$ cat src/rtl/alu_exec_ctrl.sv
// rtl/alu_exec_ctrl.sv - execute-stage sequencer around the combinational 8-bit ALU
//
// Owns AC, R and Z. Accepts one opcode per valid/ready handshake.
// Sequence: IDLE -> EXEC (ALU driven, writeback at closing edge) -> RETIRE (done) -> IDLE.
//
// Ports:
//   clk, rst_n          rising-edge clock, synchronous active-low reset
//   op_valid, op_ready  opcode handshake (op_ready high only in IDLE)
//   opcode, operand     op code and external data for LDAC/LDR, captured on handshake
//   alu_sel, alu_ac,    select lines and operands to the ALU (alu_ac is always AC)
//   alu_bus
//   alu_result          ALU output looped back for writeback
//   ac_q, r_q, z_q      architectural registers
//   done                one-cycle pulse when an op retires
//   illegal             one-cycle pulse when an undefined opcode is handshaked
//   n_q                 negative flag, present only when ALU_EXEC_NFLAG_EN is defined
//
// Optional feature macro: ALU_EXEC_NFLAG_EN
module alu_exec_ctrl #(
  parameter int DW  = 8,
  parameter int OPW = 4
) (
  input  logic           clk,
  input  logic           rst_n,
  input  logic           op_valid,
  output logic           op_ready,
  input  logic [OPW-1:0] opcode,
  input  logic [DW-1:0]  operand,
  output logic [6:0]     alu_sel,
  output logic [DW-1:0]  alu_ac,
  output logic [DW-1:0]  alu_bus,
  input  logic [DW-1:0]  alu_result,
  output logic [DW-1:0]  ac_q,
  output logic [DW-1:0]  r_q,
  output logic           z_q,
`ifdef ALU_EXEC_NFLAG_EN
  output logic           n_q,
`endif
  output logic           done,
  output logic           illegal
);

  localparam logic [OPW-1:0] OP_NOP  = OPW'(4'b0000);
  localparam logic [OPW-1:0] OP_LDAC = OPW'(4'b0001);
  localparam logic [OPW-1:0] OP_LDR  = OPW'(4'b0010);
  localparam logic [OPW-1:0] OP_MVAC = OPW'(4'b0011);
  localparam logic [OPW-1:0] OP_MOVR = OPW'(4'b0100);
  localparam logic [OPW-1:0] OP_ADD  = OPW'(4'b1000);
  localparam logic [OPW-1:0] OP_SUB  = OPW'(4'b1001);
  localparam logic [OPW-1:0] OP_INAC = OPW'(4'b1010);
  localparam logic [OPW-1:0] OP_CLAC = OPW'(4'b1011);
  localparam logic [OPW-1:0] OP_AND  = OPW'(4'b1100);
  localparam logic [OPW-1:0] OP_OR   = OPW'(4'b1101);
  localparam logic [OPW-1:0] OP_XOR  = OPW'(4'b1110);
  localparam logic [OPW-1:0] OP_NOT  = OPW'(4'b1111);

  typedef enum logic [1:0] {
    IDLE   = 2'd0,
    EXEC   = 2'd1,
    RETIRE = 2'd2
  } state_t;

  state_t         state;
  logic [OPW-1:0] op_q;

  logic           dec_legal;
  logic [6:0]     dec_sel;
  logic [DW-1:0]  dec_bus;

  assign alu_ac = ac_q;

  // Decode the incoming opcode so alu_sel/alu_bus can be registered at the
  // handshake edge and are stable for the whole EXEC cycle. AC/R cannot change
  // while in IDLE, so sampling them here for MVAC/MOVR is safe.
  always_comb begin
    dec_legal = 1'b1;
    dec_sel   = 7'b0000000;
    dec_bus   = '0;
    case (opcode)
      OP_NOP: begin
        dec_sel = 7'b0000000;
      end
      OP_LDAC, OP_LDR: begin
        dec_sel = 7'b0000100;
        dec_bus = operand;
      end
      OP_MVAC: begin
        dec_sel = 7'b0000100;
        dec_bus = ac_q;
      end
      OP_MOVR: begin
        dec_sel = 7'b0000100;
        dec_bus = r_q;
      end
      OP_ADD: begin
        dec_sel = 7'b0000101;
        dec_bus = r_q;
      end
      OP_SUB: begin
        dec_sel = 7'b0001011;
        dec_bus = r_q;
      end
      OP_INAC: begin
        dec_sel = 7'b0001001;
      end
      OP_CLAC: begin
        dec_sel = 7'b0000000;
      end
      OP_AND: begin
        dec_sel = 7'b1000000;
        dec_bus = r_q;
      end
      OP_OR: begin
        dec_sel = 7'b1100000;
        dec_bus = r_q;
      end
      OP_XOR: begin
        dec_sel = 7'b1010000;
        dec_bus = r_q;
      end
      OP_NOT: begin
        dec_sel = 7'b1110000;
      end
      default: begin
        dec_legal = 1'b0;
      end
    endcase
  end

  always_ff @(posedge clk) begin
    if (!rst_n) begin
      state    <= IDLE;
      op_q     <= '0;
      ac_q     <= '0;
      r_q      <= '0;
      z_q      <= 1'b0;
`ifdef ALU_EXEC_NFLAG_EN
      n_q      <= 1'b0;
`endif
      alu_sel  <= 7'b0000000;
      alu_bus  <= '0;
      op_ready <= 1'b1;
      done     <= 1'b0;
      illegal  <= 1'b0;
    end else begin
      done    <= 1'b0;
      illegal <= 1'b0;
      case (state)
        IDLE: begin
          if (op_valid) begin
            op_q <= opcode;
            if (dec_legal) begin
              state    <= EXEC;
              op_ready <= 1'b0;
              alu_sel  <= dec_sel;
              alu_bus  <= dec_bus;
            end else begin
              illegal <= 1'b1;
            end
          end
        end
        EXEC: begin
          // Destination: AC for LDAC/MOVR, R for LDR/MVAC, AC plus flags for 1xxx.
          case (op_q)
            OP_LDAC, OP_MOVR: ac_q <= alu_result;
            OP_LDR, OP_MVAC:  r_q  <= alu_result;
            default: begin
              if (op_q[OPW-1]) begin
                ac_q <= alu_result;
                z_q  <= (alu_result == '0);
`ifdef ALU_EXEC_NFLAG_EN
                n_q  <= alu_result[DW-1];
`endif
              end
            end
          endcase
          alu_sel <= 7'b0000000;
          alu_bus <= '0;
          done    <= 1'b1;
          state   <= RETIRE;
        end
        RETIRE: begin
          op_ready <= 1'b1;
          state    <= IDLE;
        end
        default: begin
          op_ready <= 1'b1;
          state    <= IDLE;
        end
      endcase
    end
  end

endmodule
$ cat config.mk
export PLATFORM = asap7
export DESIGN_NAME = alu_exec_ctrl
export DESIGN_NICKNAME = d
export VERILOG_FILES = /design/src/rtl/alu_exec_ctrl.sv
export SDC_FILE = /design/constraint.sdc
export NUM_CORES = 1
export LEC_CHECK = 0
export BUFFER_PORTS_ARGS = -buffer_cell BUFx4_ASAP7_75t_R
export CAP_MARGIN = 25
export CORE_AREA = 1.5 1.5 9.6 9.8
export CORNER = WC
export DETAILED_ROUTE_END_ITERATION = 12
export DIE_AREA = 0 0 11.1 11.3
export HOLD_SLACK_MARGIN = 8.0
export PLACE_DENSITY = 0.81
export SLEW_MARGIN = 20
export SYNTH_ARGS = -nofsm -noshare
export SYNTH_HDL_FRONTEND = slang
export SYNTH_SLANG_ARGS = --single-unit
$ cat constraint.sdc
# times in ps, capacitances in fF
create_clock -name clk -period 960 [get_ports clk]
set_clock_uncertainty 20 [all_clocks]
set_input_delay 144 -clock clk [delete_from_list [all_inputs] [get_ports clk]]
set_output_delay 144 -clock clk [all_outputs]
set_load 1 [all_outputs]
Yosys cells after proc, flatten, opt, wreduce, memory -nomap -nowiden
Index checks and enable logic that the tools add are counted.
Storage, ports and cells
  bits in registers: 41
  latch bits: 0
  memory bits (writable): 0
  ROM bits: 0
  input bits: 23
  output and inout bits: 43
  memories kept: 0
Cells by class
  add/subtract/negate cells: 0
  multiply operators: 0
  div/mod/pow operators: 0
  order comparisons: 0
  equal/unequal tests: 19
  shift operators: 0
  mux-type cells: 19
  bitwise gates (word level): 3
  reduce and logical (&&, ||, !) cells: 20
Operator list (number)
  one-hot mux 7 bit (8 select lines): 1
  == test 4 bit (second input constant): 8
  one-hot mux 8 bit (2 select lines): 2
  two-way mux 8 bit: 3
  one-hot mux 8 bit (3 select lines): 1
  == test 4 x 2 -> 1 bit (second input constant): 4
  AND reduction 3 bit: 5
  two-way mux 7 bit: 2
  one-hot mux 7 bit (2 select lines): 1
  OR reduction 13 bit: 1
  == test 4 x 1 -> 1 bit (second input constant): 2
  == test 4 x 3 -> 1 bit (second input constant): 2
  logical NOT 8 bit: 1
  OR reduction 4 bit: 2
  AND reduction 2 bit: 3
  OR reduction 2 bit: 3
  OR reduction 6 bit: 1
  two-way mux 1 bit: 5
  logical NOT 4 bit: 1
  two-way mux 2 bit: 2
  inequality test 2 bit (second input constant): 2
  one-hot mux 2 bit (2 select lines): 1
  nonzero test 2 bit: 2
  inverter 1 bit: 3
  3 further kinds: 3

Depth between registers and ports, before layout
Gate-level depths: netlist of run 1.
  depth after elaboration: 6
  mapped depth: 8
  mapped depth without buffers: 5

Worst setup path before layout of run 1
No wires, ideal clock.
  path type: input to register
  from: input port opcode[0]
  to: register alu_sel[1]
  data arrival time: 394.8 ps
  path slack: 517.7 ps
  stages: 6
  cells stage by stage: BUFx2 -> OR2x2 -> AO31x2 -> AND3x2 -> AO32x1 -> BUFx2
On the way
  cells in the longest elaborated chain, start to end: 6
  elaborated cells between the ends (all ways): 22
  those cells by class: eq/ne (13); mux (5); reduce/logical (4)
Ends and longest elaborated chain
  start: declaration: RTL line 27  | input logic [OPW-1:0] opcode,
  == test 4 x 3 -> 1 bit, or another cell as far along: RTL line 79  | case (opcode)
  OR reduction 4 bit (no source line)
  one-hot mux 7 bit (8 select lines): RTL line 79
  two-way mux 7 bit: RTL line 152  | if (dec_legal) begin
  two-way mux 7 bit: RTL line 150  | if (op_valid) begin
  one-hot mux 7 bit (2 select lines): RTL line 148  | case (state)
  end signal: assignment: RTL line 155  | alu_sel <= dec_sel;
  end: declaration: RTL line 29  | output logic [6:0] alu_sel,
Parallel ways exist; a longest one is shown, timed or not. The select of a mux whose other input is x is not followed.
A chain may end at the register's enable or synchronous reset.

Worst setup path after layout of run 1
  from: register state[1]
  to: register r_q[2]
On the way
  cells in the longest elaborated chain, start to end: 2
Ends and longest elaborated chain
  start: declaration: RTL line 63  | state_t state;
  start signal: assignment: RTL line 132  | state <= IDLE;
  start signal: assignment: RTL line 153  | state <= EXEC;
  start signal: assignment: RTL line 180  | state <= RETIRE;
  == test 2 x 1 -> 1 bit: RTL line 148
  AND reduction 2 bit (no source line)
  end signal: assignment: RTL line 166  | OP_LDR, OP_MVAC: r_q <= alu_result;
  end: declaration: RTL line 34  | output logic [DW-1:0] r_q,
Every way passes these cells.

==> results of run 1 <==
[registers in the layout, summed over array words and instances, names as in the netlist]
register / flops
alu_sel: 7
r_q: 8
op_q: 4
illegal: 1
ac_q: 8
z_q: 1
state: 2
done: 1
op_ready: 1
alu_bus: 8
[power breakdown]
part	total [mW]	leakage (nW)	switching, mW	internal (mW)
sequential	0.0431	107	0.00103	0.0420
combinational	0.0160	416	0.00748	0.00808
clock	0.0183	7.54	0.0118	0.00643
[logic make-up after synthesis]
logic type / count (synthesis)
compound gates: 71
flops: 41
simple gates: 50
buf+inv: 90
xor+xnor: 3
[per-stage QoR]
stage / worst slack, ps / std cells / utilization (%) / power, mW / area (um^2)
floorplan: 517.7 / 255 / - / 0.05720 / 31.42
global placement: 483.2 / 333 / 54.14 / 0.06071 / 35.28
detailed placement: 474.3 / 333 / 54.14 / 0.06081 / 35.28
CTS: 497.2 / 340 / 54.99 / 0.07772 / 35.84
global route: 478.4 / 340 / 54.99 / 0.07963 / 35.84
finish: 492.4 / 340 / 54.99 / 0.07737 / 35.84
[final cells by class]
type                       instances  share of cell area (%)
multi-input combinational        124                   36.25
sequential                        41                   33.36
timing repair buffer              65                   18.51
inverter                          43                   5.452
tap                               60                   4.882
clock buffer                       7                   1.546
[path summary, 6_finish.rpt]
kind              slack [ps]                      end                     from
setup / recovery         492      r_q[2]$_SDFFE_PN0P_    state[1]$_SDFFE_PN0P_
hold / removal            60  alu_bus[3]$_SDFFE_PN0P_  alu_bus[3]$_SDFFE_PN0P_
setup reg to reg         492      r_q[2]$_SDFFE_PN0P_    state[1]$_SDFFE_PN0P_
hold reg to reg           60  alu_bus[3]$_SDFFE_PN0P_  alu_bus[3]$_SDFFE_PN0P_
[worst max-delay path, cell delays in order (launching register included)]
cell and delay (ps):
DFFHQNx1_ASAP7_75t_R 145, INVx5_ASAP7_75t_R 35, OR5x1_ASAP7_75t_R 153, NAND2x1_ASAP7_75t_R 41, OA211x2_ASAP7_75t_R 46
[cell usage in the layout, fill, tap and decap left out, types with 2 or more instances in the layout]
| cell | instances |
|---|---|
| AND3x1_ASAP7_75t_R | 8 |
| AND4x1_ASAP7_75t_R | 9 |
| AO21x1_ASAP7_75t_R | 25 |
| AO22x1_ASAP7_75t_R | 2 |
| AO32x1_ASAP7_75t_R | 12 |
| BUFx2_ASAP7_75t_R | 6 |
| BUFx4_ASAP7_75t_R | 65 |
| DFFHQNx1_ASAP7_75t_R | 41 |
| INVx1_ASAP7_75t_R | 41 |
| NAND2x1_ASAP7_75t_R | 18 |
| NOR2x1_ASAP7_75t_R | 4 |
| OA211x2_ASAP7_75t_R | 27 |
| OAI22x1_ASAP7_75t_R | 2 |
| OR2x2_ASAP7_75t_R | 2 |
| OR3x1_ASAP7_75t_R | 2 |
| OR4x1_ASAP7_75t_R | 2 |
| XOR2x2_ASAP7_75t_R | 2 |
[metal layers]
layer | GRT usage (%) | part of all wire (%) | up-vias
M7 | 0 | 0 | -
M6 | 0 | 0 | 0
M5 | 2.907 | 5.9 | 0
M4 | 2.312 | 10 | 45
M3 | 12.89 | 47 | 169
M2 | 13.68 | 36 | 1162
M1 | - | - | 892
==> results.txt, run 1 <==
The flow ran to the end, and the final reports show no timing, DRC or antenna violations. The aggregate routed wire length came out at 662 um. The antenna diode count is 0. Summing the sequential cell areas from Yosys gives 38.05% of the chip area.

The most used flip-flop cell after synthesis is DFFHQNx1_ASAP7_75t_R. The average instance in the mapped netlist occupies 0.1232 um^2. The total overflow left after global routing is 0. The DRC violation total after the first TritonRoute iteration is 47. The die height is 11.30 um. The transition time at the pin with the least slew margin is 214.9 ps. The static leakage came out at 530.6 nW. The synthesized flop and latch total is 41. The residual antenna-violating net count after detailed routing came out at 0.

The worst hold path belongs to the class register to register. The core region is 65.17 um^2. The boundary pin count came out at 66.

For this block, wires on M2 add up to 241 um. The category of the most critical setup path is register to register. The count of final setup violators came out at 0.

The final-layout fill cell count came out at 368. The final cycle utilization of the critical path came out at 48.71%. The number of H-tree levels is 2.

Dividing total power by cell area gives a power density of 2159 nW/um^2. The layout overhead on the synthesized area is 14.06%. Setup repair after global routing left no endpoint under its margin.

The share of the synthesized area in the top cell type is 38.05%. The minimum hold slack is 59.84 ps. The initial core utilization is 48.21%.

The cell area after technology mapping came out at 31.42 um^2. The die covers 125.4 um^2. Across the VDD grid, the largest voltage drop is 0.6231 mV.

The final count of hold timing violations came to 0. The global-route total usage across every layer came out at 6.521%. The compound-gate portion of the synthesized area came out at 24.92%. The top achievable clock speed came out at 2.138 GHz.

After detailed routing, the M4 layer carries 67 um of wire. Post-CTS timing repair inserted 0 buffers for setup. The worst path required time is 998 ps. For this run, the post-layout net count is 303. The number of buffers added to fix hold violations after cts is 0. The fraction of registers with async set/reset is 0%. The arithmetic-cell share of the synthesized area counting full adders, half adders and majority gates came out at 0%. The count of buffers added on input and output ports is 65. The maximum root-to-sink buffer count is 2. The sum of net half-perimeters after detailed placement is 513 um. The total number of yosys warnings came out at 1.

The synthesized netlist contains 30 unique library cells. By area the synthesized netlist is led by DFFHQNx1_ASAP7_75t_R, OA211x2_ASAP7_75t_R, BUFx2_ASAP7_75t_R, AO21x1_ASAP7_75t_R, INVx1_ASAP7_75t_R. The ratio of cells with drive above 1 in the final layout came out at 39.29%. In the final layout, the multi-input gates occupy 12.99 um^2.

Gates resized during post-CTS repair numbered 0. The site row count is 30. Entering global routing, the biggest net connects 37 pins.

In this run the horizontal extent of the chip is 11.10 um. The clock tree root buffer cell is BUFx2_ASAP7_75t_R. The number of global-route vias before repair came to 2177. In the routed layout, each cell is associated on average with a via count of 6.671.

The xor-xnor portion of the synthesized cell area is 1.531%. The routed layout has 2268 vias. The number of maximum-capacitance violations is 0. Counting instances, the worst hold path has a depth of 1. The clock-pin slew of the registers on the worst-case setup and hold paths came out at 53 ps. At the later pin of the worst-skew pair, clock insertion delay measures 78 ps. Counting I/O delays and the setup requirement, the final critical path takes 467.6 ps.

After synthesis, the most frequently instantiated cells are DFFHQNx1_ASAP7_75t_R, INVx1_ASAP7_75t_R, BUFx2_ASAP7_75t_R. The total nets after synthesis came out at 278. The number of remaining DRC errors is 0.

The M3 routed wirelength is 314 um. The weighted congestion reported at the end of routability-driven placement came out at 0.5175. The synthesized-area fraction occupied by and/or/nand/nor cells came out at 14.90%. The worst max-slew margin expressed relative to the limit came out at 32.85%. The first global-routing pass estimated 1035 um of wire. The number of clock sinks seen by CTS came out at 41. The cell taking the most area after synthesis is DFFHQNx1_ASAP7_75t_R. The worst setup path is launched from a register. The worst setup path is captured at a register. The routed wirelength normalized by instance count is 1.947 um. The max-slew violation total from the final report came out at 0. STA puts the critical path data arrival time at 505 ps. For the final routed database, the setup TNS stands at 0 ps.

The total area of sequential cells is 11.96 um^2. The synthesized instance count is 255. The total CTS buffers is 5.

By area, the combinational part of the netlist is dominated by compound AO/OA/AOI/OAI gates. The number of optimization iterations in the first detailed-route pass came out at 4. The TritonCTS clock tree is built. Counting cells, the worst reg-to-reg path comes to 4.

Along the worst path, the maximum fanout reaches 16.
(Power assumes the default switching activity.)
==> run 2, diff against run 1 <==
clock period = 440 ps   (was 960 ps; I/O delays follow)
==> run 2 against run 1 <==
Compared with the run above: clock-buffer cell count increased by 1; global-route usage up 0.14 points; first-iteration DRC count fell by 11%; largest power group unchanged; combinational power grew 120%; worst hold slack got worse by 43 ps; setup slack got worse by 470 ps.
==> results.txt, run 2 (synthesized netlist as in run 1, its figures left out) <==
Result of the run: complete, no violations (unchanged). The number of global-route vias before repair came out at 2156 (was 2177). The category of the most critical setup path is register to register (unchanged). The number of remaining DRC errors is 0 (unchanged). The worst max-slew margin expressed relative to the limit came out at 58.85% (was 32.85%). Series of cell instances along the critical path: INVx5 -> OR5x1 -> BUFx2 -> NAND2x1 -> OA211x2 (was INVx5 -> OR5x1 -> NAND2x1 -> OA211x2). The core area came out at 65.17 um^2 (unchanged). The most common cell after layout, fill and taps aside was BUFx4_ASAP7_75t_R (unchanged). The reg-to-reg critical path startpoint is state[1]$_SDFFE_PN0P_ (unchanged). The post-route minimum period is 415.8 ps (was 467.6 ps). The number of nets in the final layout came out at 310 (was 303). The top achievable clock speed is 2.405 GHz (was 2.138 GHz).

Commonest non-fill, non-tap cells in the layout: BUFx4_ASAP7_75t_R, INVx1_ASAP7_75t_R, DFFHQNx1_ASAP7_75t_R, OA211x2_ASAP7_75t_R, AO21x1_ASAP7_75t_R (unchanged). The number of buffer cells added on primary ports came to 65 (unchanged). The site row count came out at 30 (unchanged).

The detail-routed via count per cell came out at 6.716 (was 6.671). The clock network latency to the later pin of the worst-skew pair came out at 82 ps (was 78 ps). The number of optimization iterations in the first detailed-route pass is 2 (was 4). The worst setup slack after layout came out at 24.19 ps (was 492.4 ps).

The die height was 11.30 um (unchanged). The residual antenna-violating net count after detailed routing is 0 (unchanged). The ratio of cells with drive above 1 in the final layout came out at 40.97% (was 39.29%). The TritonCTS clock tree is built (unchanged). Setup repair after global routing missed its margin: false (unchanged).

The static leakage came out at 554.3 nW (was 530.6 nW). The worst path required time came out at 478 ps (was 998 ps). The launch point of the worst path was state[1]$_SDFFE_PN0P_ (unchanged). The worst hold-check path type is input pin to register (was register to register). The layout overhead on the synthesized area is 17.77% (was 14.06%). The number of maximum-capacitance violations came to 0 (unchanged). The count of cells along the worst register-to-register path came to 5 (was 4).

The worst min-delay path endpoint is r_q[0]$_SDFFE_PN0P_ (was alu_bus[3]$_SDFFE_PN0P_). The maximum root-to-sink buffer count is 2 (unchanged). The power density normalized to cell area was 5406 nW/um^2 (was 2159 nW/um^2).

The highest cell delay on the worst timing path is 132 ps (was 153 ps). The post-CTS resize count was 0 (unchanged). The sum of net half-perimeters after detailed placement came out at 524.7 um (was 513 um). Largest registers: ac_q x8, alu_bus x8, r_q x8 (unchanged). The routed wirelength normalized by instance count is 1.934 um (was 1.947 um). The critical path startpoint category is a register (unchanged). The number of cells on the worst hold path is 2 (was 1). The non-filler instance count after layout came out at 348 (was 340).

The cell class contributing the biggest share of worst-path delay is flip-flops (was simple AND/OR/NAND/NOR gates). The number of instances in the placed design is 338 (was 333). The aggregate global routing overflow is 0 (unchanged). The transition time at the pin with the least slew margin came out at 131.7 ps (was 214.9 ps).

The core utilization of the finished layout came out at 56.78% (was 54.99%). The worst supply voltage drop on vdd came out at 1.508 mV (was 0.6231 mV). The final cycle utilization of the critical path came out at 94.50% (was 48.71%). The cell type of the slowest stage on the worst timing path is DFFHQNx1_ASAP7_75t_R (was OR5x1_ASAP7_75t_R). The power consumption came out at 0.2000 mW (was 0.07737 mW). The clock tree root buffer cell is BUFx2_ASAP7_75t_R (unchanged). The worst-case setup slack after placement came out at 39.25 ps (was 474.3 ps).

The final count of hold timing violations came out at 0 (unchanged). The weighted congestion reported at the end of routability-driven placement is 0.5326 (was 0.5175). The clock-pin slew of the registers on the worst-case setup and hold paths is 63 ps (was 53 ps). The worst-path maximum fanout came to 16 (unchanged). The data arrival time of the worst path came out at 454 ps (was 505 ps). The total CTS buffers came to 5 (unchanged). The boundary pin count came to 66 (unchanged). The antenna diode count came to 0 (unchanged). The count of final setup violators came out at 0 (unchanged). The global-route total usage across every layer is 6.661% (was 6.521%). The DRC violation total after the first TritonRoute iteration came out at 42 (was 47). The number of clock sinks seen by CTS came out at 41 (unchanged). The wire length of the first global-routing pass is 1059 um (was 1035 um). The post-CTS setup-driven buffer insertion count came out at 0 (unchanged). The total negative setup slack is 0 ps (unchanged). The count of vias placed by the detailed router is 2337 (was 2268). The initial core utilization came out at 48.21% (unchanged). The capturing point of the worst reg2reg path is r_q[7]$_SDFFE_PN0P_ (was r_q[2]$_SDFFE_PN0P_). The die area came out at 125.4 um^2 (unchanged). The aggregate routed wire length is 673 um (was 662 um).

The type of element capturing the critical path was a register (unchanged). The number of H-tree levels was 2 (unchanged). The count of buffer and inverter cells on the critical path is 2 (was 1). The largest net degree at the start of global routing came to 26 (was 37). The max-slew violation total from the final report is 0 (unchanged). The horizontal die dimension came out at 11.10 um (unchanged).

The slack of the worst reg-to-reg path came to 24 ps (was 492 ps). The startpoint of the worst hold path is alu_result[0] (was alu_bus[3]$_SDFFE_PN0P_).
run 2: timing repair:
action	in CTS	in global routing
hold endpoints to repair	1	1
setup endpoints to repair	0	0
hold buffers	1	1
run 2: final cells by class:
| type | instances | area, um^2 |
|---|---|---|
| well taps | 60 | 1.750 |
| repair buffers | 72 | 7.144 |
| clock buffers | 8 | 1.210 |
| fillers | 358 | 28.17 |
| multi-input cells | 124 | 12.99 |
| flip-flops and latches | 41 | 11.96 |
| inverters | 43 | 1.954 |
run 2: worst max path at each step:
stage / slack, ps / endpoint / depth (start not counted)
after floorplan: 42 / r_q[5]$_SDFFE_PN0P_ / 8
after global placement: 45 / alu_bus[1]$_SDFFE_PN0P_ / 5
after detailed placement: 39 / r_q[4]$_SDFFE_PN0P_ / 5
after CTS: 29 / r_q[7]$_SDFFE_PN0P_ / 5
after global routing: 11 / r_q[7]$_SDFFE_PN0P_ / 5
final: 24 / r_q[7]$_SDFFE_PN0P_ / 5
run 2: report_power, final:
group / total, mW / switching [mW] / leakage [nW] / internal (mW)
clock network: 0.0708 / 0.0289 / 23.1 / 0.0419
logic: 0.0354 / 0.0169 / 424 / 0.0181
registers: 0.0938 / 0.00203 / 107 / 0.0916
total: 0.200 / 0.0479 / 554 / 0.152
run 2: through the flow:
step / hold WS [ps] / cell area [um^2]
CTS: 14.51 / 36.93
floorplan: 54.60 / 31.42
detailed placement: 58.95 / 35.65
global route: 9.417 / 37.00
finish: 16.38 / 37.00
global placement: 59.64 / 35.65
run 2: layer usage:
metal  vias to the layer above  GRT usage (%)  wire length [um]
M7                           -              0                 0
M6                           0              0                 0
M5                           0          3.212                43
M4                          43          2.376                72
M3                         189          12.62               314
M2                        1198          14.38               243
M1                         907              -                 -
==> run 3, diff against run 2 <==
ABC_CLOCK_PERIOD_IN_PS = 440   (was unset)
BUFFER_PORTS_ARGS = unset   (was -buffer_cell BUFx4_ASAP7_75t_R)
DONT_BUFFER_PORTS = 1   (was unset)
PLACE_DENSITY = 0.72   (was 0.81)
==> run 3 against run 2 <==
Compared with the run above: routed wire length up 4.2%; design area down 11%; global-route usage up 0.089 points; critical endpoint is now alu_bus[7]$_SDFFE_PN0P_.
==> results.txt, run 3 (synthesized netlist as in run 1, its figures left out) <==
The critical path startpoint category is a register (unchanged). The residual antenna-violating net count after detailed routing came out at 0 (unchanged). The TritonCTS clock tree is built (unchanged). The initial core utilization is 48.21% (unchanged). The category of the most critical setup path was register to register (unchanged). The boundary pin count came out at 66 (unchanged).

The aggregate routed wire length is 701 um (was 673 um). The data arrival time of the worst path is 476 ps (was 454 ps). The clock network latency to the later pin of the worst-skew pair is 84 ps (was 82 ps). The area of all placed cells without fillers came out at 32.98 um^2 (was 37.00 um^2).

The post-route minimum period is 430.2 ps (was 415.8 ps). The switching power summed over all nets is 0.04625 mW (was 0.04787 mW). The top achievable clock speed came out at 2.324 GHz (was 2.405 GHz). The core area came out at 65.17 um^2 (unchanged).

The part of the power in the clock network is 29.8% (was 35.4%). The clock-pin slew of the registers on the worst-case setup and hold paths came out at 60 ps (was 63 ps). The total routed wire length on the M2 layer is 247 um (was 243 um). The maximum root-to-sink buffer count came to 2 (unchanged). The length of routed M4 wiring came to 83 um (was 72 um). The detail-routed via count per cell came out at 6.886 (was 6.716). The site row count is 30 (unchanged). The static leakage is 398.4 nW (was 554.3 nW). The worst hold-check path type is input pin to register (unchanged).

Commonest non-fill, non-tap cells in the layout: BUFx2_ASAP7_75t_R, INVx1_ASAP7_75t_R, DFFHQNx1_ASAP7_75t_R, OA211x2_ASAP7_75t_R, AO21x1_ASAP7_75t_R (was BUFx4_ASAP7_75t_R, INVx1_ASAP7_75t_R, DFFHQNx1_ASAP7_75t_R, OA211x2_ASAP7_75t_R, AO21x1_ASAP7_75t_R). The weighted congestion reported at the end of routability-driven placement is 0.5314 (was 0.5326). The die height is 11.30 um (unchanged). The DRC violation total after the first TritonRoute iteration is 80 (was 42).

The max-slew violation total from the final report came out at 0 (unchanged). The sum of net half-perimeters after detailed placement came out at 504 um (was 524.7 um). The worst supply voltage drop on vdd came to 1.836 mV (was 1.508 mV).

The number of global-route vias before repair is 2053 (was 2156). The type of element capturing the critical path is a register (unchanged). The placed cell area is 28.87 um^2 (was 35.65 um^2).

The die area is 125.4 um^2 (unchanged). The core utilization of the finished layout is 50.60% (was 56.78%). The number of clock sinks seen by CTS came out at 41 (unchanged).

The largest net degree at the start of global routing came out at 29 (was 26). The number of buffer cells added on primary ports was 0 (was 65). The aggregate global routing overflow came out at 0 (unchanged). The clock tree root buffer cell is BUFx2_ASAP7_75t_R (unchanged).

The count of vias placed by the detailed router is 2231 (was 2337). The power density normalized to cell area came out at 5280 nW/um^2 (was 5406 nW/um^2). The global-route total usage across every layer came out at 6.751% (was 6.661%). The number of remaining DRC errors came to 0 (unchanged). The switching part of the total power came out at 26.56% (was 23.93%).

Largest registers: ac_q x8, alu_bus x8, r_q x8 (unchanged). Result of the run: complete, no violations (unchanged). The sequential share of power came out at 53.9% (was 46.9%). The number of nets in the final layout came out at 286 (was 310). The ratio of cells with drive above 1 in the final layout is 35.98% (was 40.97%). The worst-path maximum fanout came to 12 (was 16). The worst path required time came out at 485 ps (was 478 ps). The worst max-slew margin expressed relative to the limit came to 57.59% (was 58.85%). The number of maximum-capacitance violations is 0 (unchanged). The design internal power came out at 0.1275 mW (was 0.1516 mW). The number of optimization iterations in the first detailed-route pass came out at 4 (was 2).

The final cycle utilization of the critical path is 97.78% (was 94.50%). The wire length of the first global-routing pass is 1047 um (was 1059 um). The most common cell after layout, fill and taps aside was BUFx2_ASAP7_75t_R (was BUFx4_ASAP7_75t_R). The antenna diode count is 0 (unchanged). The routed wirelength normalized by instance count came out at 2.164 um (was 1.934 um). The count of final setup violators came out at 0 (unchanged). The number of H-tree levels is 2 (unchanged).

The M3 routed wirelength is 327 um (was 314 um). The portion of total power attributed to combinational logic came out at 16.2% (was 17.7%). The final count of hold timing violations was 0 (unchanged). The layout overhead on the synthesized area came to 4.965% (was 17.77%). The transition time at the pin with the least slew margin is 135.7 ps (was 131.7 ps). The horizontal die dimension was 11.10 um (unchanged).

The total CTS buffers is 5 (unchanged).
[run 3: changes by cell type in the layout (fill, tap and decap cells not counted)]
| cell | change |
|---|---|
| DFFHQNx1_ASAP7_75t_R | -1 |
| DFFHQNx2_ASAP7_75t_R | +1 |
| BUFx24_ASAP7_75t_R | -1 |
| BUFx3_ASAP7_75t_R | +1 |
| BUFx10_ASAP7_75t_R | -1 |
| BUFx4f_ASAP7_75t_R | +2 |
| BUFx2_ASAP7_75t_R | +40 |
| BUFx4_ASAP7_75t_R | -65 |
[run 3: repair_timing]
item | in CTS | in global routing
hold buffers | 42 | 1
setup buffers | 0 | 2
gates resized for setup | 0 | 2
endpoints found under the hold margin | 40 | 1
setup endpoints to repair | 0 | 7
[run 3: metrics by stage]
stage	power (mW)	TNS (ps)	worst slack, ps	hold WS (ps)	std cells
after floorplan	0.1243	0	42.31	54.60	255
after global placement	0.1192	0	42.36	52.85	271
after detailed placement	0.1194	0	41.84	52.78	271
after CTS	0.1735	0	7.924	9.041	321
after global routing	0.1783	-5.341	-2.572	9.228	324
final	0.1741	0	9.757	10.24	324
[run 3: layout make-up]
class                      count  area (um^2)
fill                         343        32.19
sequential                    41        11.97
tap                           60        1.750
clock buffer                   8       0.8019
inverter                      43        1.954
timing repair buffer          48        3.514
multi-input combinational    124        12.99
[run 3: final timing paths]
| check | start | to | slack, ps | depth (start not counted) |
|---|---|---|---|---|
| setup reg to reg | state[1]$_SDFFE_PN0P_ | alu_bus[7]$_SDFFE_PN0P_ | 10 | 5 |
| setup / recovery | state[1]$_SDFFE_PN0P_ | alu_bus[7]$_SDFFE_PN0P_ | 10 | 5 |
| hold / removal | operand[3] | alu_bus[3]$_SDFFE_PN0P_ | 10 | 4 |
| hold reg to reg | alu_bus[3]$_SDFFE_PN0P_ | alu_bus[3]$_SDFFE_PN0P_ | 61 | 1 |
[run 3: metal layers]
metal  up-vias  part of all wire, %  GRT usage (%)
M1         859                    -              -
M2        1163                   35          13.89
M3         159                   47          13.29
M4          50                   12          3.211
M5           0                  6.1          2.569
M6           0                    0              0
M7           -                    0              0
[run 3: power groups by stage]
stage                     clock network [mW]  logic [mW]  registers [mW]
after CTS                             0.0518      0.0279          0.0939
after global placement                     0      0.0216          0.0976
after global routing                  0.0543      0.0298          0.0942
final                                 0.0520      0.0283          0.0939
after floorplan                            0      0.0272          0.0971
after detailed placement                   0      0.0218          0.0976
[run 3: critical path, stage by stage, from the launching register on]
cell	delay [ps]
DFFHQNx1_ASAP7_75t_R	125
BUFx2_ASAP7_75t_R	47
AND4x1_ASAP7_75t_R	98
NAND2x1_ASAP7_75t_R	43
INVx2_ASAP7_75t_R	43
AO21x1_ASAP7_75t_R	35
